$ cat config.mk
export PLATFORM = ihp-sg13g2
export DESIGN_NAME = conditional_logic
export DESIGN_NICKNAME = d
export VERILOG_FILES = /design/src/rtl/cu_pkg.sv /design/src/rtl/condition_check.sv /design/src/rtl/conditional_logic.sv
export SDC_FILE = /design/constraint.sdc
export NUM_CORES = 1
export LEC_CHECK = 0
export ABC_AREA = 1
export BUFFER_PORTS_ARGS = -buffer_cell sg13g2_buf_2
export CORE_AREA = 18 18 81 84
export CTS_BUF_LIST = sg13g2_buf_2
export DETAILED_ROUTE_END_ITERATION = 16
export DIE_AREA = 0 0 99 102
export SKIP_CTS_REPAIR_TIMING = 1
export SLEW_MARGIN = 20
export SYNTH_ARGS = -nofsm -noshare
export SYNTH_HDL_FRONTEND = slang
export SYNTH_SLANG_ARGS = --single-unit
$ cat constraint.sdc
create_clock -name clk -period 2.62 [get_ports clk]
set_input_delay 0.131 -clock clk [delete_from_list [all_inputs] [get_ports clk]]
set_output_delay 0.131 -clock clk [all_outputs]
set_load 0.02 [all_outputs]
$ cat src/rtl/cu_pkg.sv
// Shared control-unit definitions: condition codes, flag bit positions and
// decoder flag-write field layout.
package cu_pkg;

    typedef enum logic [3:0] {
        COND_EQ = 4'h0,
        COND_NE = 4'h1,
        COND_CS = 4'h2,
        COND_CC = 4'h3,
        COND_MI = 4'h4,
        COND_PL = 4'h5,
        COND_VS = 4'h6,
        COND_VC = 4'h7,
        COND_HI = 4'h8,
        COND_LS = 4'h9,
        COND_GE = 4'hA,
        COND_LT = 4'hB,
        COND_GT = 4'hC,
        COND_LE = 4'hD,
        COND_AL = 4'hE,
        COND_NV = 4'hF
    } cond_t;

    localparam int FLAG_N = 3;
    localparam int FLAG_Z = 2;
    localparam int FLAG_C = 1;
    localparam int FLAG_V = 0;

    // flag_w bit positions: one bit per independently written flag pair
    localparam int FLAG_W_NZ = 1;
    localparam int FLAG_W_CV = 0;

endpackage

$ cat src/rtl/condition_check.sv
// Combinational evaluation of an instruction condition field against the
// stored {N,Z,C,V} flags.
module condition_check
    import cu_pkg::*;
#(
    parameter logic NV_EXECUTES = 1'b0
) (
    input  logic [3:0] cond,
    input  logic [3:0] flags,
    output logic       cond_ex
);

    logic n_flag;
    logic z_flag;
    logic c_flag;
    logic v_flag;
    logic ge;

    assign n_flag = flags[FLAG_N];
    assign z_flag = flags[FLAG_Z];
    assign c_flag = flags[FLAG_C];
    assign v_flag = flags[FLAG_V];
    assign ge     = (n_flag == v_flag);

    always_comb begin
        cond_ex = 1'b0;
        case (cond_t'(cond))
            COND_EQ: cond_ex = z_flag;
            COND_NE: cond_ex = !z_flag;
            COND_CS: cond_ex = c_flag;
            COND_CC: cond_ex = !c_flag;
            COND_MI: cond_ex = n_flag;
            COND_PL: cond_ex = !n_flag;
            COND_VS: cond_ex = v_flag;
            COND_VC: cond_ex = !v_flag;
            COND_HI: cond_ex = c_flag && !z_flag;
            COND_LS: cond_ex = !c_flag || z_flag;
            COND_GE: cond_ex = ge;
            COND_LT: cond_ex = !ge;
            COND_GT: cond_ex = !z_flag && ge;
            COND_LE: cond_ex = z_flag || !ge;
            COND_AL: cond_ex = 1'b1;
            COND_NV: cond_ex = NV_EXECUTES;
            default: cond_ex = 1'b0;
        endcase
    end

endmodule

$ cat src/rtl/conditional_logic.sv
// Status-flag register plus condition gating of the decoder's state-changing
// enables; only instructions whose condition passes update PC, regs, memory or flags.
module conditional_logic
    import cu_pkg::*;
#(
    parameter logic [3:0] RESET_FLAGS = 4'b0000,
    parameter logic       NV_EXECUTES = 1'b0
) (
    input  logic       clk,
    input  logic       rst,
    input  logic       en,
    input  logic [3:0] cond,
    input  logic [3:0] alu_flags,
    input  logic [1:0] flag_w,
    input  logic       pcs,
    input  logic       reg_w,
    input  logic       mem_w,
    input  logic       no_write,
    output logic       pc_src,
    output logic       reg_write,
    output logic       mem_write,
    output logic       cond_ex,
    output logic [3:0] flags
);

    logic [1:0] nz_reg;
    logic [1:0] cv_reg;
    logic       nz_load;
    logic       cv_load;

    assign flags = {nz_reg, cv_reg};

    // Condition sees the stored flags, so an instruction that both tests and
    // sets flags is evaluated against the values from before its own result.
    condition_check #(
        .NV_EXECUTES (NV_EXECUTES)
    ) u_condition_check (
        .cond    (cond),
        .flags   (flags),
        .cond_ex (cond_ex)
    );

    assign nz_load = en && flag_w[FLAG_W_NZ] && cond_ex;
    assign cv_load = en && flag_w[FLAG_W_CV] && cond_ex;

    always_ff @(posedge clk or negedge rst) begin
        if (!rst) begin
            nz_reg <= RESET_FLAGS[FLAG_N:FLAG_Z];
        end else if (nz_load) begin
            nz_reg <= alu_flags[FLAG_N:FLAG_Z];
        end
    end

    always_ff @(posedge clk or negedge rst) begin
        if (!rst) begin
            cv_reg <= RESET_FLAGS[FLAG_C:FLAG_V];
        end else if (cv_load) begin
            cv_reg <= alu_flags[FLAG_C:FLAG_V];
        end
    end

    assign pc_src    = pcs && cond_ex;
    assign mem_write = mem_w && cond_ex;
    assign reg_write = reg_w && !no_write && cond_ex;

endmodule

==> results.cfg, run 1 <==
[global_routing]
grt_pass1_vias = 430
grt_max_degree = 7
antenna_found_initial = 0
gr-max-usage-layer = Metal2
grt_pass1_wl_mm = 2.64
grt_usage_pct = 2.51
metal3_usage_pct = 4.20
grt_util_metal4_pct = 0
grt.overflow.total = 0
grt_use_metal2_pct = 6.02

[finish]
antenna_cells = 0
nets = 102
synthToLayoutAreaGrowth_pct = 35.8
fin_util_pct = 21.6
drive_above_1_share_pct = 33.7
layout_common_cells = buf_2, nand2_1, nand3_1
mostFrequentLayoutCell = buf_2

[setup_path]
worst-path-buf-inv = 1
startpoint = nz_reg[1]$_DFFE_PN0P_
slowest_delay_ns = 0.22
cp_common_cell = nand2_1
r2r_slack_ns = 1.40
path_class = reg2out
path_depth = 8
reg2reg_depth = 10
cp_max_fo = 5
worstPathRequired_ns = 2.49
cpMaxStageDelayCell = dfrbpq_1
critPathCaptureType = primary output
arrival_ns = 1.12
reg2reg_to = nz_reg[1]$_DFFE_PN0P_
start_kind = flip-flop
reg2reg_from = nz_reg[1]$_DFFE_PN0P_
cp_top_family = simple AND/OR/NAND/NOR gates
path_cells = xor2_1 -> nand2_1 -> nand2_1 -> nand2_1 -> nand3_1 -> nand3_1 -> and2_1 -> buf_2
worstSetupEndpoint = pc_src

[synthesis]
avgSynthCellArea_sq_um = 11.4
syn_inst = 56
synth_nets = 73
syn_area_sq_um = 639
yosys_warnings = 1
yosysUniqueCellTypes = 14
synth-seq-cells = 4
synth_seq_area_share_pct = 30.7

[status]
status = finished clean

[clocking]
cts_tree = built
clock_latency_ns = 0.13
htreeDepth = 1
path_clk_slew_ns = 0.03
numClockSinks = 4
clock_path_buffers = 2
cts_made_buffers = 3
root_buffer = buf_2

[die]
num_rows = 17
io_pins = 25
taps = 0
initial_core_util_pct = 15.9
dieWidth_um = 99
die_h_um = 102
fp.coreArea_sq_um = 4010
die_area_sq_um = 10100

[placed_design]
port-buffer-count = 24
gp_congestion = 0.526
hpwlAfterDp_mm = 1.49

[routing]
antenna_left = 0
wirelength_mm = 1.68
drc = 0
num_vias = 418
first_pass_iters = 4
drtIter0Drc = 17
wl_per_cell_um = 20.2
viasPerCell = 5.04

[power]
ir_worst_vdd_v = 0.00648
p_leak_nw = 196
cellPowerDensity_nw_per_um2 = 342

[sta]
tns_ns = 0
slew_viol_final = 0
rsz0062_at_grt = no
hold_viol = 0
fin_crit_ns = 1.25
slew_headroom_pct = 93.4
max_freq_mhz = 802
skew_ns = 0.00117
worst_pin_slew_ns = 0.166
setup_violations = 0
fin_crit_sh_pct = 47.6
fanout_violations = 0

[worst_hold_path]
hold_path_class = in2reg

[flow_run]
drv_cap = 0
==> layer usage <==
| layer | vias up | routed length (um) |
|---|---|---|
| Metal2 | 165 | 900 |
| Metal1 | 243 | - |
| Metal4 | 0 | 27 |
| Metal5 | - | 0 |
| Metal3 | 10 | 751 |
==> worst reg2reg max path: cells and delay by family, from the launching register on <==
kind                   cells  stage delay, ns
AND/OR/NAND/NOR            8            0.57
flip-flops                 1            0.22
buffers and inverters      1            0.17
XOR/XNOR                   1            0.15
==> where the power goes <==
group / switching [mW] / internal [mW]
Sequential: 0.0168 / 0.115
Combinational: 0.0730 / 0.0551
Clock: 0.0143 / 0.0223
==> cell type report <==
type / count / area, sq um
Sequential cell: 4 / 196
Fill cell: 306 / 3140
Multi-Input combinational cell: 45 / 386
Clock buffer: 3 / 27.2
Inverter: 6 / 32.7
Timing Repair Buffer: 25 / 225
==> cells by family (layout without fill, tap and decap cells) <==
| family | Yosys count | count (layout) | synth area share [%] |
|---|---|---|---|
| AOI/OAI and AO/OA | 5 | 5 | 7.10 |
| xor gates and xnor gates | 1 | 1 | 2.27 |
| buffers and inverters | 7 | 34 | 8.81 |
| DFF | 4 | 4 | 30.7 |
| and+or+nand+nor | 39 | 39 | 51.1 |
==> cells in the mapped netlist <==
cell type  instances  area [sq um]
xor2_1             1          14.5
nor2_1             2          14.5
nand4_1            4          43.5
nand2b_1           1          9.07
dfrbpq_1           4           196
nor2b_1            2          18.1
o21ai_1            2          18.1
nand3_1            9          81.6
buf_8              1          23.6
nand2_1           18           131
a21oi_1            3          27.2
nor2_2             1          10.9
and2_1             2          18.1
inv_1              6          32.7
==> worst min path at each step <==
stage,start,endpoint,cells past startpoint
after floorplan,rst,cv_reg[0]$_DFFE_PN0P_,0
after global placement,cv_reg[1]$_DFFE_PN0P_,cv_reg[1]$_DFFE_PN0P_,2
final,alu_flags[0],cv_reg[0]$_DFFE_PN0P_,3
after global routing,alu_flags[0],cv_reg[0]$_DFFE_PN0P_,3
after CTS,alu_flags[0],cv_reg[0]$_DFFE_PN0P_,3
after detailed placement,cv_reg[1]$_DFFE_PN0P_,cv_reg[1]$_DFFE_PN0P_,2
==> metrics by stage <==
step / setup slack, ns / total power, mW / instances / area, sq um / hold WS [ns]
4_1_cts: 1.35 / 0.300 / 83 / 867 / 0.174
6_report: 1.37 / 0.296 / 83 / 867 / 0.177
3_3_place_gp: 1.45 / 0.258 / 80 / 840 / 0.307
3_5_place_dp: 1.41 / 0.263 / 80 / 840 / 0.305
5_1_grt: 1.23 / 0.319 / 83 / 867 / 0.182
2_1_floorplan: 1.55 / 0.217 / 56 / 639 / 0.228
No activity file was read; power rests on OpenSTA's default activity.
==> run 2, diff against run 1 <==
Clock period 2.62 ns to 1.3 ns, I/O delays scaled along.
==> results.cfg, run 2 (synthesis gave the netlist of run 1 again) <==
[status]
status = finished clean

[clocking]
cts_made_buffers = 3
root_buffer = buf_2
htreeDepth = 1
clock_latency_ns = 0.14
clock_path_buffers = 2
numClockSinks = 4
path_clk_slew_ns = 0.03
cts_tree = built

[power]
ir_worst_vdd_v = 0.00537
swShare_pct = 34.8
seqPwrFrac_pct = 41.8
combPwrFrac_pct = 46.3
p_leak_nw = 195
cellPowerDensity_nw_per_um2 = 693
fin_total_pwr_mw = 0.630
power.switching_mw = 0.219
internal_power_mw = 0.411
pwr-share-clk_pct = 11.9

[sta]
rsz0062_at_grt = yes
slew_viol_final = 0
tns_ns = 0
fanout_violations = 0
fin_crit_ns = 1.16
skew_ns = 0.00114
setup_violations = 0
fin_crit_sh_pct = 89.0
slew_headroom_pct = 95.4
max_freq_mhz = 864
hold_viol = 0
timing.hold.ws_ns = 0.105
worst_pin_slew_ns = 0.114

[global_routing]
grt_pass1_wl_mm = 2.79
grt_usage_pct = 2.59
antenna_found_initial = 0
grt.overflow.total = 0
grt_pass1_vias = 456
grt_max_degree = 7

[die]
io_pins = 25
die_h_um = 102
initial_core_util_pct = 15.9
die_area_sq_um = 10100
taps = 0
dieWidth_um = 99
fp.coreArea_sq_um = 4010
num_rows = 17

[routing]
viasPerCell = 4.98
wl_metal2_um = 926
antenna_left = 0
wl_per_cell_um = 19.6
drc = 0
drtIter0Drc = 49
metal3_length_um = 785
first_pass_iters = 4
wirelength_mm = 1.72
num_vias = 438
metal4_length_um = 9

[setup_path]
arrival_ns = 1.09
worstPathRequired_ns = 1.24
critPathCaptureType = primary output
cp_max_fo = 4
path_class = reg2out
start_kind = flip-flop

[placed_design]
gp_congestion = 0.553
hpwlAfterDp_mm = 1.47
placed_area_sq_um = 847
port-buffer-count = 24

[finish]
fin_util_pct = 22.7
stdcell_area_sq_um = 909
fillCellCount = 301
drive_above_1_share_pct = 35.2
mostFrequentLayoutCell = buf_2
synthToLayoutAreaGrowth_pct = 42.3
antenna_cells = 0
layout_common_cells = buf_2, nand2_1, nand3_1
nets = 107

[flow_run]
drv_cap = 0

[worst_hold_path]
hold_path_class = in2reg
==> run 2: final cells by class <==
class,count,area [sq um],area share (%)
multi-input cells,45,386,42.5
repair buffers,30,263,28.9
flip-flops and latches,4,200,22.0
inverters,6,32.7,3.59
clock buffers,3,27.2,2.99
==> run 2: final timing paths <==
kind	startpoint	end	slack [ns]	cells after the start
setup / recovery	nz_reg[1]$_DFFE_PN0P_	reg_write	0.14	10
setup reg to reg	nz_reg[1]$_DFFE_PN0P_	cv_reg[0]$_DFFE_PN0P_	0.21	9
max in group asynchronous	rst	cv_reg[1]$_DFFE_PN0P_	1.15	1
min in group asynchronous	rst	nz_reg[1]$_DFFE_PN0P_	0.13	1
hold reg to reg	cv_reg[1]$_DFFE_PN0P_	cv_reg[1]$_DFFE_PN0P_	0.32	2
hold / removal	alu_flags[2]	nz_reg[0]$_DFFE_PN0P_	0.11	3
==> run 2: worst max-delay path, stage by stage, from the launching register on <==
cell      delay [ns]
dfrbpq_2        0.20
xor2_1          0.14
nand2_1         0.10
nand2_1         0.04
nand2_1         0.05
nand3_1         0.05
nand3_1         0.10
buf_2           0.11
nand2_1         0.04
nor2_1          0.03
buf_2           0.10
==> run 2: layer usage <==
metal / track usage [%] / share of wire (%)
Metal2: 6.35 / 54
Metal3: 4.20 / 46
Metal4: 0 / 0.52
Metal5: 0 / 0
==> run 2: power by group through the flow <==
| stage | combinational (mW) | sequential (mW) | clock (mW) |
|---|---|---|---|
| floorplan | 0.152 | 0.286 | 0 |
| global placement | 0.257 | 0.268 | 0 |
| detailed placement | 0.264 | 0.268 | 0 |
| CTS | 0.265 | 0.267 | 0.0767 |
| global route | 0.329 | 0.270 | 0.0876 |
| finish | 0.291 | 0.263 | 0.0752 |
==> run 2: through the flow <==
step           cells  setup WS, ns
6_report          88         0.143
3_5_place_dp      81         0.158
3_3_place_gp      81         0.195
5_1_grt           88      -0.00711
2_1_floorplan     56         0.251
4_1_cts           84        0.0544
